## config.mk

```make
export PLATFORM = ihp-sg13g2
export DESIGN_NAME = axistream_unpack
export DESIGN_NICKNAME = d
export VERILOG_FILES = /design/src/rtl/axistream_unpack.sv
export SDC_FILE = /design/constraint.sdc
export NUM_CORES = 1
export LEC_CHECK = 0
export BUFFER_PORTS_ARGS = -buffer_cell sg13g2_buf_2
export CAP_MARGIN = 10
export CORE_MARGIN = 20
export CORE_UTILIZATION = 47
export CTS_CLUSTER_DIAMETER = 200
export DETAILED_ROUTE_END_ITERATION = 16
export GPL_TIMING_DRIVEN = 0
export HOLD_SLACK_MARGIN = 0.02
export PLACE_DENSITY = 0.83
export SLEW_MARGIN = 20
export SYNTH_ARGS = -nofsm -noshare
export SYNTH_HDL_FRONTEND = slang
export SYNTH_SLANG_ARGS = --single-unit
```

## constraint.sdc

```tcl
create_clock -name clk -period 1.18 [get_ports clk]
set_input_delay 0.177 -clock clk [delete_from_list [all_inputs] [get_ports clk]]
set_output_delay 0.177 -clock clk [all_outputs]
set_load 0.03 [all_outputs]
```

## src/rtl/axistream_unpack.sv

```systemverilog
// axistream_unpack: width-down AXI-Stream converter. Each accepted wide word of
// NUM_PACK elements is emitted as narrow beats, one per kept element, in
// little- or big-endian element order. A new word may be accepted in the same
// cycle that the final remaining element is handed off.
module axistream_unpack #(
    parameter int DATA_WIDTH = 8,
    parameter int NUM_PACK   = 4,
    parameter bit BIG_ENDIAN = 1'b0
) (
    input  logic                         clk,
    input  logic                         rst,
    input  logic                         src_tvalid,
    output logic                         src_tready,
    input  logic [DATA_WIDTH*NUM_PACK-1:0] src_tdata,
    input  logic [NUM_PACK-1:0]          src_tkeep,
    input  logic                         src_tlast,
    output logic                         dest_tvalid,
    input  logic                         dest_tready,
    output logic [DATA_WIDTH-1:0]        dest_tdata,
    output logic                         dest_tlast,
    output logic                         tlast_drop_err
);

    localparam int IDX_W = (NUM_PACK > 1) ? $clog2(NUM_PACK) : 1;

    logic [DATA_WIDTH*NUM_PACK-1:0] data_buf;
    logic [NUM_PACK-1:0]            rem_keep;
    logic                           last_buf;

    logic [IDX_W-1:0]               sel_idx;
    logic [NUM_PACK-1:0]            sel_mask;
    logic                           rem_one_hot;
    logic                           src_accept;
    logic                           dest_handoff;

    // Pick the next element to emit: lowest kept bit first for little-endian,
    // highest kept bit first for big-endian.
    // NOTE: every signal written here gets a default first so no latch is inferred.
    always_comb begin
        sel_idx = '0;
        if (BIG_ENDIAN) begin
            for (int i = 0; i < NUM_PACK; i++) begin
                if (rem_keep[i]) sel_idx = IDX_W'(i);
            end
        end else begin
            for (int i = NUM_PACK - 1; i >= 0; i--) begin
                if (rem_keep[i]) sel_idx = IDX_W'(i);
            end
        end
    end

    assign sel_mask     = NUM_PACK'(1) << sel_idx;
    assign rem_one_hot  = (rem_keep != '0) && ((rem_keep & (rem_keep - NUM_PACK'(1))) == '0);

    assign dest_tvalid  = |rem_keep;
    assign dest_tdata   = data_buf[sel_idx*DATA_WIDTH +: DATA_WIDTH];
    assign dest_tlast   = last_buf && rem_one_hot;

    // Ready when empty, or when the only remaining element leaves this cycle.
    assign src_tready   = !rst && ((rem_keep == '0) || (dest_tready && rem_one_hot));
    assign src_accept   = src_tvalid && src_tready;
    assign dest_handoff = dest_tvalid && dest_tready;

    // Control state: load a new word on accept, otherwise retire the emitted element.
    // NOTE: sequential state uses non-blocking assignments so all registers update together.
    always_ff @(posedge clk or posedge rst) begin
        if (rst) begin
            rem_keep       <= '0;
            last_buf       <= 1'b0;
            tlast_drop_err <= 1'b0;
        end else begin
            tlast_drop_err <= src_accept && (src_tkeep == '0) && src_tlast;
            if (src_accept) begin
                rem_keep <= src_tkeep;
                last_buf <= src_tlast;
            end else if (dest_handoff) begin
                rem_keep <= rem_keep & ~sel_mask;
            end
        end
    end

    // Word storage, loaded on every accept.
    // NOTE: data_buf is deliberately not reset; rem_keep gates whether it is ever observed.
    always_ff @(posedge clk) begin
        if (src_accept) data_buf <= src_tdata;
    end

endmodule
```

# After elaboration in Yosys (flattened, before gate mapping)
# Index checks and enable logic that the tools add are counted.
op_classes:
  reduce_logical: 16
  shift: 2
  n_eq_ne: 0
  order_cmp: 0
  bitwise: 3
  add_sub_neg: 1
  n_mux: 6
  multipliers: 0
  div: 0
ops:
  columns: ["op", "count"]
  rows:
  - ["$shiftx A32 B6 Y8", 1]
  - ["$logic_not A4 Y1", 3]
  - ["$and A4 B4 Y4", 2]
  - ["$logic_and A1 B1 Y1", 8]
  - ["$mux W2", 4]
  - ["$mux W4", 2]
  - ["$not A4 Y4", 1]
  - ["$reduce_bool A4 Y1", 1]
  - ["$reduce_or A4 Y1", 1]
  - ["$shl A1 B2 Y4 const A", 1]
  - ["$sub A4 B1 Y4 const B", 1]
  - ["$reduce_bool A2 Y1", 1]
  - ["$logic_not A1 Y1", 1]
  - ["$logic_or A1 B1 Y1", 1]
totals:
  inputBits: 41
  n_memories: 0
  romBits: 0
  mem_bits_rw: 0
  regBits: 38
  latchBits: 0
  out_inout_bits: 12

# Depth between registers and ports, before layout
# Gate-level depths: netlist (run 1).
depth:
  depth_word: 10
  depth_mapped: 6
  mapped_depth_nobuf: 4

# Worst setup path before layout (run 1)
# No wires, ideal clock.
synth_path:
  kind: "register to register"
  from: "register rem_keep[0]"
  to: "register data_buf[24]"
  setup_ns: 0.122
  arrival_ns: 1.051
  path_buffers: 2
  stages_incl_launch_ff: 7
  setup_slack_ns: 0.007
  cell_sequence: "dfrbpq_1 > nor2_2 > nand3_1 > a221oi_1 > buf_8 > buf_16 > mux2_1"
synth_via:
  elab_chain_cells: 8
  elab_cells_between_ends: 10
  classes_between: "add/sub (1); bitwise (1); reduce/logical (8)"
synth_rtl:
  columns: ["item", "line_no", "source"]
  rows:
  - ["start, declared", "27", "logic [NUM_PACK-1:0] rem_keep;"]
  - ["start signal, assigned", "74", "rem_keep <= src_tkeep;"]
  - ["start signal, assigned", "77", "rem_keep <= rem_keep & ~sel_mask;"]
  - ["$sub A4 B1 Y4", "53", "assign rem_one_hot = (rem_keep != '0) && ((rem_keep & (rem_keep - NUM_PACK'(1))) == '0);"]
  - ["$and A4 B4 Y4", "53", null]
  - ["$logic_not A4 Y1", "53", null]
  - ["$logic_and A1 B1 Y1", "53", null]
  - ["$logic_and A1 B1 Y1", "60", "assign src_tready = !rst && ((rem_keep == '0) || (dest_tready && rem_one_hot));"]
  - ["$logic_or A1 B1 Y1 *", "60", null]
  - ["$logic_and A1 B1 Y1 *", "60", null]
  - ["$logic_and A1 B1 Y1 *", "61", "assign src_accept = src_tvalid && src_tready;"]
  - ["end signal, assigned", "85", "if (src_accept) data_buf <= src_tdata;"]
  - ["end, declared", "26", "logic [DATA_WIDTH*NUM_PACK-1:0] data_buf;"]
# Mark *: on every way between the ends. The rest lies on a longest branch, timed or not.
# A chain may end at the register's enable or synchronous reset.

# Worst setup path after layout (run 1)
layout_path:
  from: "register rem_keep[2]"
  to: "output port dest_tdata[3]"
layout_via:
  elab_chain_cells: 4
layout_rtl:
  columns: ["item", "line_no", "source"]
  rows:
  - ["$mux W2 (3 in a row)", "47", "if (rem_keep[i]) sel_idx = IDX_W'(i);"]
  - ["$shiftx A32 B6 Y8", "56", "assign dest_tdata = data_buf[sel_idx*DATA_WIDTH +: DATA_WIDTH];"]
  - ["end, declared", "19", "output logic [DATA_WIDTH-1:0] dest_tdata,"]
# Every way passes these cells.

==> metrics.txt, run 1 <==
switching power share of the total about a quarter; maximum number of buffers from clock root to sink 2; Remaining Overflow, GRT 0; Post-Route Skew between 0.003 and 0.004 ns; CP startpoint kind flop; final worst setup slack -0.09099 ns; share of layout cells above drive strength 1 36.29%; final-stage net count 278; post-detailed-route via-to-cell ratio 5.401; worst voltage drop across the vdd grid between 0.007 and 0.008 V; portion of the post-synthesis area used by sequential elements 56.69%; clock sink count 38; Switch Pwr 1.182 mW; Horiz. Die Dim 123.6 um; clock latency on the worst-skew pair 0.22 ns; H-tree Lvls 3; # diodes 0; clock edge transition at the registers on the reported setup and hold paths 0.04 ns; DR pass1 iterations 4; I/O pins 53; Std-Cell Rows 21; violation count after the first detailed-routing iteration 47; Relative slew margins 90.61%; GRT Resource Usage Total just under 6%; most frequent cells in the layout sg13g2_buf_2, sg13g2_dfrbpq_1, sg13g2_mux2_1, sg13g2_tiehi, sg13g2_buf_4; clock tree root driver cell sg13g2_buf_4; mean instance size in the synthesized netlist 27.37 um^2; combinational cell fraction of total power a little over a third; library cells used by synthesis 24; warnings from Yosys 1; violated checks negative setup slack; post-route ant nets 0; final number of setup-violating endpoints between 40 and 50; Primary FF master, synth sg13g2_dfrbpq_1; worst-path maximum fanout 8; final hold violation count 0; Detailed Place HPWL 4494 um; post-synthesis sequential element count 38; achievable clock frequency 786.8 MHz; part of the cycle the worst path needs 107.7%; Tapcell Cnt 0; type of the most critical hold path input port to flop; Critical Path AT ~1.1 ns; worst slew pin tran 0.2354 ns; Die Outline Area about 15000 um^2; area delta synth->final 40.17%; Static Leak 167.4 nW; max-fanout violation count 0; setup repair after global routing missed its margin yes; fillers 282; first-pass GRT wire length slightly below 10000 um; cell-internal power 3.851 mW; final standard cell area without fillers roughly 4600 um^2; Vias 1280; post-synth design cell area 3284 um^2; total of hold buffers inserted after clock tree synthesis 0; core outline area 6592 um^2; initial antenna violation count 0; clock power share about 11%; run status finished with violations; Post-DP Area between 4000 and 5000 um^2; WL final 6547 um; pin count of the biggest net entering global routing 9; Final Critical Period 1.271 ns; critical path endpoint category output pin; via count of the first global-routing pass 1345; PortBufs 52; Cells after Synth 120; detailed-route wire length per cell 27.62 um; power share of the sequential group 52.4%; final count of pins violating max slew 0; max-capacitance violation count 0; worst slack at placement -0.8530 ns; commonest non-fill, non-tap cell in the layout sg13g2_buf_2; CTS buffer count 9; Cell Pwr Density 1093 nW/um^2; Worst Path Required 1.00 ns; height of the chip 123.6 um; global placement routability congestion 0.5506; CTS tree built; initial standard-cell utilization of the core between 40% and 50%; Setup CP Type flop to output pin; DRC viols 0
-- cell usage after synthesis, types with 2 or more instances --
| cell | instances | share of area [%] |
|---|---|---|
| sg13g2_a21o_1 | 6 | 2.3 |
| sg13g2_a21oi_1 | 4 | 1.1 |
| sg13g2_and2_1 | 3 | 0.83 |
| sg13g2_buf_16 | 3 | 4.1 |
| sg13g2_dfrbpq_1 | 38 | 57 |
| sg13g2_mux2_1 | 33 | 18 |
| sg13g2_mux4_1 | 8 | 9.3 |
| sg13g2_nand2_1 | 2 | 0.44 |
| sg13g2_nand2b_1 | 2 | 0.55 |
| sg13g2_nand3_1 | 2 | 0.55 |
| sg13g2_nor2_1 | 2 | 0.44 |
| sg13g2_nor2b_1 | 2 | 0.55 |
| sg13g2_o21ai_1 | 4 | 1.1 |
-- per-layer routing --
layer   share of wire, %  wire length [um]  GRT usage, %
Metal4               1.2                81             0
Metal2                57              3763         15.33
Metal5                 0                 0             0
Metal3                41              2702         9.139
-- area by class of cell --
type	count	area, um^2	area share [%]
flip-flops and latches	38	1869	40.60
multi-input cells	73	1239	26.92
repair buffers	75	898.1	19.51
tie cells	32	232.2	5.045
plain buffers	6	206.8	4.494
clock buffers	9	130.6	2.838
inverters	2	16.33	0.3547
clock inverters	2	10.89	0.2365
-- worst max-delay path, cell delays in order, from the launching register on --
cell             delay (ns)
sg13g2_dfrbpq_2        0.21
sg13g2_inv_4           0.05
sg13g2_a21oi_2         0.06
sg13g2_nor2_2          0.08
sg13g2_buf_8           0.12
sg13g2_mux4_1          0.26
sg13g2_buf_8           0.10
-- state kept, by name (all words and copies together) (netlist names) --
register and count:
data_buf 32, rem_keep 4, last_buf 1, tlast_drop_err 1
-- stage by stage --
step / hold WS [ns] / std cells / utilization [%] / setup TNS [ns] / power (mW)
finish: 0.1243 / 237 / 69.83 / -2.242 / 5.033
detailed placement: 0.3093 / 207 / 60.83 / -25.30 / 4.122
CTS: 0.1201 / 233 / 69.12 / -1.360 / 5.020
global route: 0.1090 / 237 / 69.83 / -5.515 / 5.245
global placement: 0.3081 / 203 / 60.39 / -4.515 / 4.088
floorplan: 0.2675 / 151 / - / 0 / 3.699
-- cell families (layout without fill, tap and decap cells) --
logic type,after synthesis,in the layout,synth area share (%)
muxes,41,41,27.51
and+or+nand+nor,16,16,4.420
DFF,38,38,56.69
xor gates and xnor gates,1,1,0.4420
other,1,32,0.2210
buffers and inverters,8,94,5.746
AOI/OAI and AO/OA,15,15,4.972
-- final timing paths --
check | startpoint | endpoint | slack, ns | cells after the start
worst max-delay path | rem_keep[2]$_DFFE_PP0P_ | dest_tdata[3] | -0.09 | 6
worst min-delay path | src_tlast | tlast_drop_err$_DFF_PP0_ | 0.12 | 2
worst max register to register | rem_keep[1]$_DFFE_PP0P_ | data_buf[22]$_DFFE_PP_ | -0.08 | 8
worst min register to register | last_buf$_DFFE_PP0P_ | last_buf$_DFFE_PP0P_ | 0.32 | 1
max in group asynchronous | rst | tlast_drop_err$_DFF_PP0_ | 0.83 | 2
min in group asynchronous | rst | rem_keep[2]$_DFFE_PP0P_ | 0.32 | 2
-- repair_timing --
item,in CTS,in global routing
gates resized for setup,44,3
pin swaps,8,8
setup buffers,17,4
endpoints found under the setup margin,47,47
endpoints found under the hold margin,0,0
-- power groups by stage --
stage	sequential (mW)	clock, mW	combinational [mW]
2_1_floorplan	2.60	0	1.10
3_3_place_gp	2.65	0	1.44
3_5_place_dp	2.66	0	1.46
4_1_cts	2.64	0.577	1.81
5_1_grt	2.68	0.624	1.95
6_report	2.64	0.565	1.83
Power figures use the tool's default switching activity.
==> inputs of run 2 (changes only) <==
--- a/config.mk
+++ b/config.mk
@@ -5,16 +5,18 @@
 export SDC_FILE = /design/constraint.sdc
 export NUM_CORES = 1
 export LEC_CHECK = 0
+export ABC_AREA = 1
 export BUFFER_PORTS_ARGS = -buffer_cell sg13g2_buf_2
 export CAP_MARGIN = 10
 export CORE_MARGIN = 20
-export CORE_UTILIZATION = 47
+export CORE_UTILIZATION = 48
 export CTS_CLUSTER_DIAMETER = 200
 export DETAILED_ROUTE_END_ITERATION = 16
 export GPL_TIMING_DRIVEN = 0
 export HOLD_SLACK_MARGIN = 0.02
-export PLACE_DENSITY = 0.83
+export PLACE_DENSITY = 0.84
 export SLEW_MARGIN = 20
 export SYNTH_ARGS = -nofsm -noshare
 export SYNTH_HDL_FRONTEND = slang
 export SYNTH_SLANG_ARGS = --single-unit
+export TNS_END_PERCENT = 20
==> metrics.txt, run 2 <==
run status finished with violations; violated checks negative setup slack; top cell type's share of synthesized area 54.52% (-2.2 points); Worst Path Required 1.00 ns (about the same); combinational cell fraction of total power 47.8% (+11 points); library cell occupying the most area in the post-synthesis netlist sg13g2_dfrbpq_1; Die Outline Area 15460 um^2 (+1.2%); core outline area 6668 um^2 (+1.2%); post-synthesis sequential element count 38 (unchanged); CP startpoint kind flop; # diodes 0 (unchanged); most instantiated library cell after synthesis sg13g2_nand2_1; clock sink count 38 (unchanged); Vias 1909 (+49%); worst voltage drop across the vdd grid 0.02463 V (+210%); Post-Route Skew 0.006989 ns (+0.003135 ns); Horiz. Die Dim 124.3 um (+0.61%); Critical R2R Capture data_buf[13]$_DFFE_PP_; final-stage net count 396 (+42%); clock latency on the worst-skew pair 0.23 ns (about the same); detailed-route wire length per cell 24.46 um (-11%); Post-Route Hold Slack 0.07898 ns (-0.04537 ns); cell-internal power 4.234 mW (+9.9%); part of the cycle the worst path needs 119.7% (+12 points); multi-input logic area 1272 um^2 (+2.6%); H-tree Lvls 3 (unchanged); flop-to-flop setup slack -0.18 ns (-0.10 ns); fillers 294 (+4.3%); final hold violation count 0 (unchanged); hold path startpoint src_tkeep[2]; Detailed Place HPWL 5608 um (+25%); largest delay contributor family on the critical path buffers and inverters; first-pass GRT wire length 12770 um (+32%); commonest non-fill, non-tap cell in the layout sg13g2_buf_2; via count of the first global-routing pass 1971 (+47%); Std-Cell Rows 21 (unchanged); Relative slew margins 92.32% (+1.7 points); global placement routability congestion 0.5309 (-3.6%); combined buffer and inverter count along the critical path 4 (+1); slowest stage cell on the critical path sg13g2_dfrbpq_2; Setup CP Type flop to output pin; Primary FF master, synth sg13g2_dfrbpq_1; most frequent cells in the layout sg13g2_buf_2, sg13g2_nand2_1, sg13g2_inv_1, sg13g2_o21ai_1, sg13g2_dfrbpq_1; worst-path maximum fanout 4 (-4); clock edge transition at the registers on the reported setup and hold paths 0.05 ns (about the same); max-fanout violation count 0 (unchanged); source of the critical timing path rem_keep[2]$_DFFE_PP0P_; Reg2Reg Launch Point rem_keep[1]$_DFFE_PP0P_; CP most frequent cell sg13g2_buf_2; number of placed instances, taps included 324 (+57%); critical path endpoint category output pin; height of the chip 124.3 um (+0.61%); final standard cell area without fillers 5069 um^2 (+10%); warnings from Yosys 1 (unchanged); post-synth design cell area 3415 um^2 (+4.0%); DR pass1 iterations 4 (unchanged); largest reg by FF count data_buf; number of cells on the worst reg-to-reg path 11 (+3); clock power share 8.9% (-2.3 points); initial standard-cell utilization of the core 51.21% (+1.4 points); library cells used by synthesis 18 (-25%); I/O pins 53 (unchanged); pin count of the biggest net entering global routing 9 (unchanged); count of placed standard cells in the final layout, fillers left out 355 (+50%); most used standard cells in the synthesized netlist sg13g2_nand2_1, sg13g2_inv_1, sg13g2_dfrbpq_1; Sequential Area 1869 um^2 (unchanged); destination of the worst hold path tlast_drop_err$_DFF_PP0_; final count of pins violating max slew 0 (unchanged); GRT Resource Usage Total 7.538% (+1.6 points); sequence of cells on the critical path inv_4 -> a21o_1 -> nand2_2 -> buf_2 -> buf_8 -> nand2_1 -> a22oi_1 -> buf_2; post-detailed-route via-to-cell ratio 5.377 (-0.43%); violation count after the first detailed-routing iteration 116 (+150%); switching power share of the total 34.79% (+11 points); Tapcell Cnt 0 (unchanged); power share of the sequential group 43.4% (-9.0 points); portion of the post-synthesis area used by sequential elements 54.52% (-2.2 points); max-capacitance violation count 0 (unchanged); maximum number of buffers from clock root to sink 2 (unchanged); Regs by FF count data_buf x32, rem_keep x4; Static Leak 141.2 nW (-16%); final number of setup-violating endpoints 48 (+14%); largest cells by area after synthesis sg13g2_dfrbpq_1, sg13g2_nand2_1, sg13g2_o21ai_1; CTS tree built; PortBufs 52 (unchanged); critical path's largest stage delay 0.21 ns (-0.05 ns); Total Power Consumption 6.494 mW (+29%); number of flip-flops under the largest register name 32 (unchanged); CTS buffer count 9 (unchanged); Remaining Overflow, GRT 0 (unchanged); area delta synth->final 48.46%; achievable clock frequency 708.1 MHz (-10%); Critical Path AT 1.24 ns (+0.15 ns); setup repair after global routing missed its margin yes; Final Critical Period 1.412 ns (+0.1413 ns); initial antenna violation count 0 (unchanged); Post-DP Area 4191 um^2 (+4.5%); worst slew pin tran 0.1925 ns (-0.04293 ns); Cell Pwr Density 1281 nW/um^2 (+17%); DRC viols 0 (unchanged); type of the most critical hold path input port to flop; Cells after Synth 230 (+92%); post-route ant nets 0 (unchanged); WL final 8683 um (+33%); Switch Pwr 2.259 mW (+91%); final worst setup slack -0.2323 ns (-0.1413 ns); share of layout cells above drive strength 1 32.68% (-3.6 points); hold path depth 2 (unchanged); clock tree root driver cell sg13g2_buf_4; mean instance size in the synthesized netlist 14.85 um^2 (-46%)
[run 2: through the flow]
step,setup TNS (ns),util (%),worst slack [ns]
4_1_cts,-4.220,74.20,-0.1259
2_1_floorplan,0,-,0.03620
5_1_grt,-11.07,76.03,-0.3137
3_5_place_dp,-12.42,62.86,-0.3594
6_report,-7.520,76.03,-0.2323
3_3_place_gp,-0.8352,61.66,-0.1107
[run 2: kinds of logic after synthesis]
kind of cell | count (synthesis) | synth area share, %
AND/OR/NAND/NOR | 80 | 18.49
AO/OA/AOI/OAI | 60 | 16.46
buffers and inverters | 51 | 10.31
flip-flops | 38 | 54.52
other | 1 | 0.2126
[run 2: worst max-delay path by stage]
| stage | end | slack [ns] | cells after the start |
|---|---|---|---|
| final | dest_tdata[7] | -0.23 | 8 |
| after global routing | dest_tdata[7] | -0.31 | 8 |
| after CTS | dest_tdata[3] | -0.13 | 9 |
| after detailed placement | data_buf[6]$_DFFE_PP_ | -0.36 | 11 |
| after global placement | dest_tdata[1] | -0.11 | 7 |
| after floorplan | dest_tdata[5] | 0.04 | 7 |
[run 2: routing by layer]
layer   track usage, %  wire length, um
Metal5               0               11
Metal2           19.30             4546
Metal4          0.3932              570
Metal3           11.49             3556
[run 2: timing repair]
action / in CTS / in global routing
hold buffers: 0 / 0
gates cloned: 0 / 0
setup buffers: 20 / 3
endpoints found under the setup margin: 47 / 48
pin swaps: 10 / 10
gates resized for setup: 71 / 15
[run 2: power groups by stage]
stage	Combinational [mW]	Clock (mW)	Sequential, mW
6_report	3.10	0.576	2.82
5_1_grt	3.31	0.636	2.85
4_1_cts	2.84	0.578	2.79
3_5_place_dp	2.06	0	2.78
3_3_place_gp	1.95	0	2.77
2_1_floorplan	1.38	0	2.69
[run 2: layout make-up]
type | count | area share, %
Buffer | 10 | 4.545
Tie cell | 32 | 4.581
Clock inverter | 2 | 0.2147
Sequential cell | 38 | 36.86
Multi-Input combinational cell | 140 | 25.09
Timing Repair Buffer | 84 | 21.33
Inverter | 40 | 4.796
Clock buffer | 9 | 2.577
[run 2: worst register-to-register path, stage by stage, from the launching register on]
cell and delay, ns:
sg13g2_dfrbpq_2 0.21, sg13g2_nor2_2 0.11, sg13g2_nand2_2 0.10, sg13g2_nand2_2 0.04, sg13g2_nand3_1 0.11, sg13g2_nand2_1 0.07
sg13g2_nand3_1 0.12, sg13g2_buf_4 0.13, sg13g2_buf_16 0.09, sg13g2_buf_8 0.08, sg13g2_buf_16 0.07, sg13g2_o21ai_1 0.09
==> inputs of run 3 (changes only) <==
==> constraint.sdc (replaced) <==
create_clock -name clk -period 1.18 [get_ports clk]
set_input_delay 0.177 -clock clk [delete_from_list [all_inputs] [get_ports clk]]
set_output_delay 0.177 -clock clk [all_outputs]
set_load 0.05 [all_outputs]
==> metrics.txt, run 3 (synthesized netlist as in run 2, its figures left out) <==
clock power share 7.9% (-1.0 points); Tapcell Cnt 0 (unchanged); area delta synth->final 52.07%; clock latency on the worst-skew pair 0.23 ns (about the same); combined buffer and inverter count along the critical path 4 (unchanged); share of layout cells above drive strength 1 33.33% (+0.66 points); final-stage net count 392 (-1.0%); DR pass1 iterations 4 (unchanged); largest reg by FF count data_buf; hold path depth 2 (unchanged); Switch Pwr 2.546 mW (+13%); Remaining Overflow, GRT 0 (unchanged); Relative slew margins 91.76% (-0.56 points); Die Outline Area 15460 um^2 (unchanged); number of flip-flops under the largest register name 32 (unchanged); Vias 1857 (-2.7%); Final Critical Period 1.432 ns (+0.01926 ns); worst-path maximum fanout 8 (+4); Horiz. Die Dim 124.3 um (unchanged); maximum number of buffers from clock root to sink 2 (unchanged); achievable clock frequency 698.5 MHz (-1.3%); switching power share of the total 35.43% (+0.64 points); clock tree root driver cell sg13g2_buf_4; final count of pins violating max slew 0 (unchanged); violated checks negative setup slack; first-pass GRT wire length 11760 um (-7.8%); final worst setup slack -0.2516 ns (-0.01926 ns); initial antenna violation count 0 (unchanged); cell-internal power 4.640 mW (+9.6%); Detailed Place HPWL 5720 um (+2.0%); Critical R2R Capture last_buf$_DFFE_PP0P_; detailed-route wire length per cell 24.42 um (-0.16%); setup repair after global routing missed its margin yes; largest delay contributor family on the critical path simple AND/OR/NAND/NOR gates; Post-DP Area 4197 um^2 (+0.13%); clock edge transition at the registers on the reported setup and hold paths 0.04 ns (about the same); flop-to-flop setup slack -0.25 ns (-0.07 ns); power share of the sequential group 39.2% (-4.2 points); number of cells on the worst reg-to-reg path 11 (unchanged); Post-Route Hold Slack 0.08574 ns (+0.006760 ns); Regs by FF count data_buf x32, rem_keep x4; most frequent cells in the layout sg13g2_nand2_1, sg13g2_buf_2, sg13g2_inv_1, sg13g2_o21ai_1, sg13g2_dfrbpq_1; CTS buffer count 9 (unchanged); H-tree Lvls 3 (unchanged); type of the most critical hold path input port to flop; Reg2Reg Launch Point rem_keep[0]$_DFFE_PP0P_; DRC viols 0 (unchanged); I/O pins 53 (unchanged); sequence of cells on the critical path nor2_2 -> nand2_2 -> nand2_2 -> nand3_1 -> nand2_1 -> nand3_1 -> buf_4 -> buf_16 -> buf_16 -> buf_16 -> o21ai_1; GRT Resource Usage Total 6.924% (-0.61 points); destination of the worst hold path tlast_drop_err$_DFF_PP0_; max-capacitance violation count 0 (unchanged); final standard cell area without fillers 5193 um^2 (+2.4%); commonest non-fill, non-tap cell in the layout sg13g2_nand2_1; worst slew pin tran 0.2066 ns (+0.01412 ns); Worst Path Required 1.27 ns (+0.27 ns); worst voltage drop across the vdd grid 0.02003 V (-19%); Cell Pwr Density 1384 nW/um^2 (+8.0%); via count of the first global-routing pass 1827 (-7.3%); CTS tree built; hold path startpoint src_tkeep[2]; global placement routability congestion 0.5376 (+1.3%); part of the cycle the worst path needs 121.3% (+1.6 points); WL final 8571 um (-1.3%); CP startpoint kind flop; height of the chip 124.3 um (unchanged); Static Leak 144.9 nW (+2.7%); # diodes 0 (unchanged); CP most frequent cell sg13g2_buf_16; critical path's largest stage delay 0.20 ns (about the same); post-detailed-route via-to-cell ratio 5.291 (-1.6%); final number of setup-violating endpoints 48 (unchanged); run status finished with violations; Final TNS setup -9.214 ns (-1.694 ns); post-route ant nets 0 (unchanged); Critical Path AT 1.52 ns (+0.28 ns); total of hold buffers inserted after clock tree synthesis 0 (unchanged); Setup CP Type flop to flop; Std-Cell Rows 21 (unchanged); max-fanout violation count 0 (unchanged); violation count after the first detailed-routing iteration 96 (-17%); slowest stage cell on the critical path sg13g2_dfrbpq_2; critical path endpoint category flop; final hold violation count 0 (unchanged); core outline area 6668 um^2 (unchanged); Post-Route Skew 0.005352 ns (-0.001637 ns); initial standard-cell utilization of the core 51.21% (unchanged); pin count of the biggest net entering global routing 9 (unchanged); clock sink count 38 (unchanged); combinational cell fraction of total power 52.9% (+5.1 points); PortBufs 52 (unchanged)
## run 3: changes by cell type in the layout (fill, tap and decap cells not counted)
cell | before | now
sg13g2_a21oi_1 | 12 | 10
sg13g2_inv_4 | 2 | 3
sg13g2_buf_1 | 16 | 13
sg13g2_buf_16 | 9 | 11
sg13g2_a21oi_2 | 5 | 7
sg13g2_buf_2 | 56 | 47
sg13g2_inv_8 | 1 | 0
sg13g2_buf_8 | 10 | 15
sg13g2_buf_4 | 12 | 13
## run 3: layer usage
metal / vias to the layer above / wire, um / GRT usage (%)
Metal5: - / 0 / 0
Metal1: 971 / - / -
Metal3: 54 / 3450 / 10.62
Metal4: 0 / 365 / 0
Metal2: 832 / 4754 / 18.00
## run 3: worst max-delay path by stage
stage	from	end	slack, ns	cells past startpoint
final	rem_keep[0]$_DFFE_PP0P_	last_buf$_DFFE_PP0P_	-0.25	11
after detailed placement	rem_keep[0]$_DFFE_PP0P_	data_buf[12]$_DFFE_PP_	-0.35	11
after floorplan	rem_keep[2]$_DFFE_PP0P_	dest_tdata[5]	-0.08	7
after CTS	rem_keep[2]$_DFFE_PP0P_	dest_tdata[6]	-0.16	9
after global routing	rem_keep[0]$_DFFE_PP0P_	last_buf$_DFFE_PP0P_	-0.31	11
after global placement	rem_keep[3]$_DFFE_PP0P_	dest_tdata[2]	-0.13	7
## run 3: repair_timing
item,4_1_cts,5_1_grt
hold endpoints to repair,0,0
setup endpoints to repair,47,49
resized for setup,60,43
setup buffers,6,12
pin swaps,10,15
cloned,0,0
## run 3: layout make-up
class | count | area [um^2]
sequential | 38 | 1869
fill | 250 | 1475
multi-input combinational | 140 | 1283
timing repair buffer | 79 | 1132
buffer | 11 | 299.4
inverter | 40 | 235.9
tie | 32 | 232.2
clock buffer | 9 | 130.6
clock inverter | 2 | 10.89
## run 3: per-stage QoR
step                utilization [%]  instances  total power, mW  worst slack (ns)
floorplan                         -        261            4.361          -0.07943
global placement              61.74        313            5.006           -0.1261
CTS                           70.23        339            6.599           -0.1624
detailed placement            62.94        324            5.149           -0.3478
finish                        77.88        351            7.187           -0.2516
global route                  77.88        351            7.520           -0.3065
## run 3: power by group through the flow
| stage | sequential, mW | clock [mW] | combinational (mW) |
|---|---|---|---|
| floorplan | 2.69 | 0 | 1.67 |
| global placement | 2.76 | 0 | 2.24 |
| detailed placement | 2.78 | 0 | 2.37 |
| CTS | 2.78 | 0.572 | 3.24 |
| global route | 2.85 | 0.626 | 4.04 |
| finish | 2.81 | 0.571 | 3.80 |
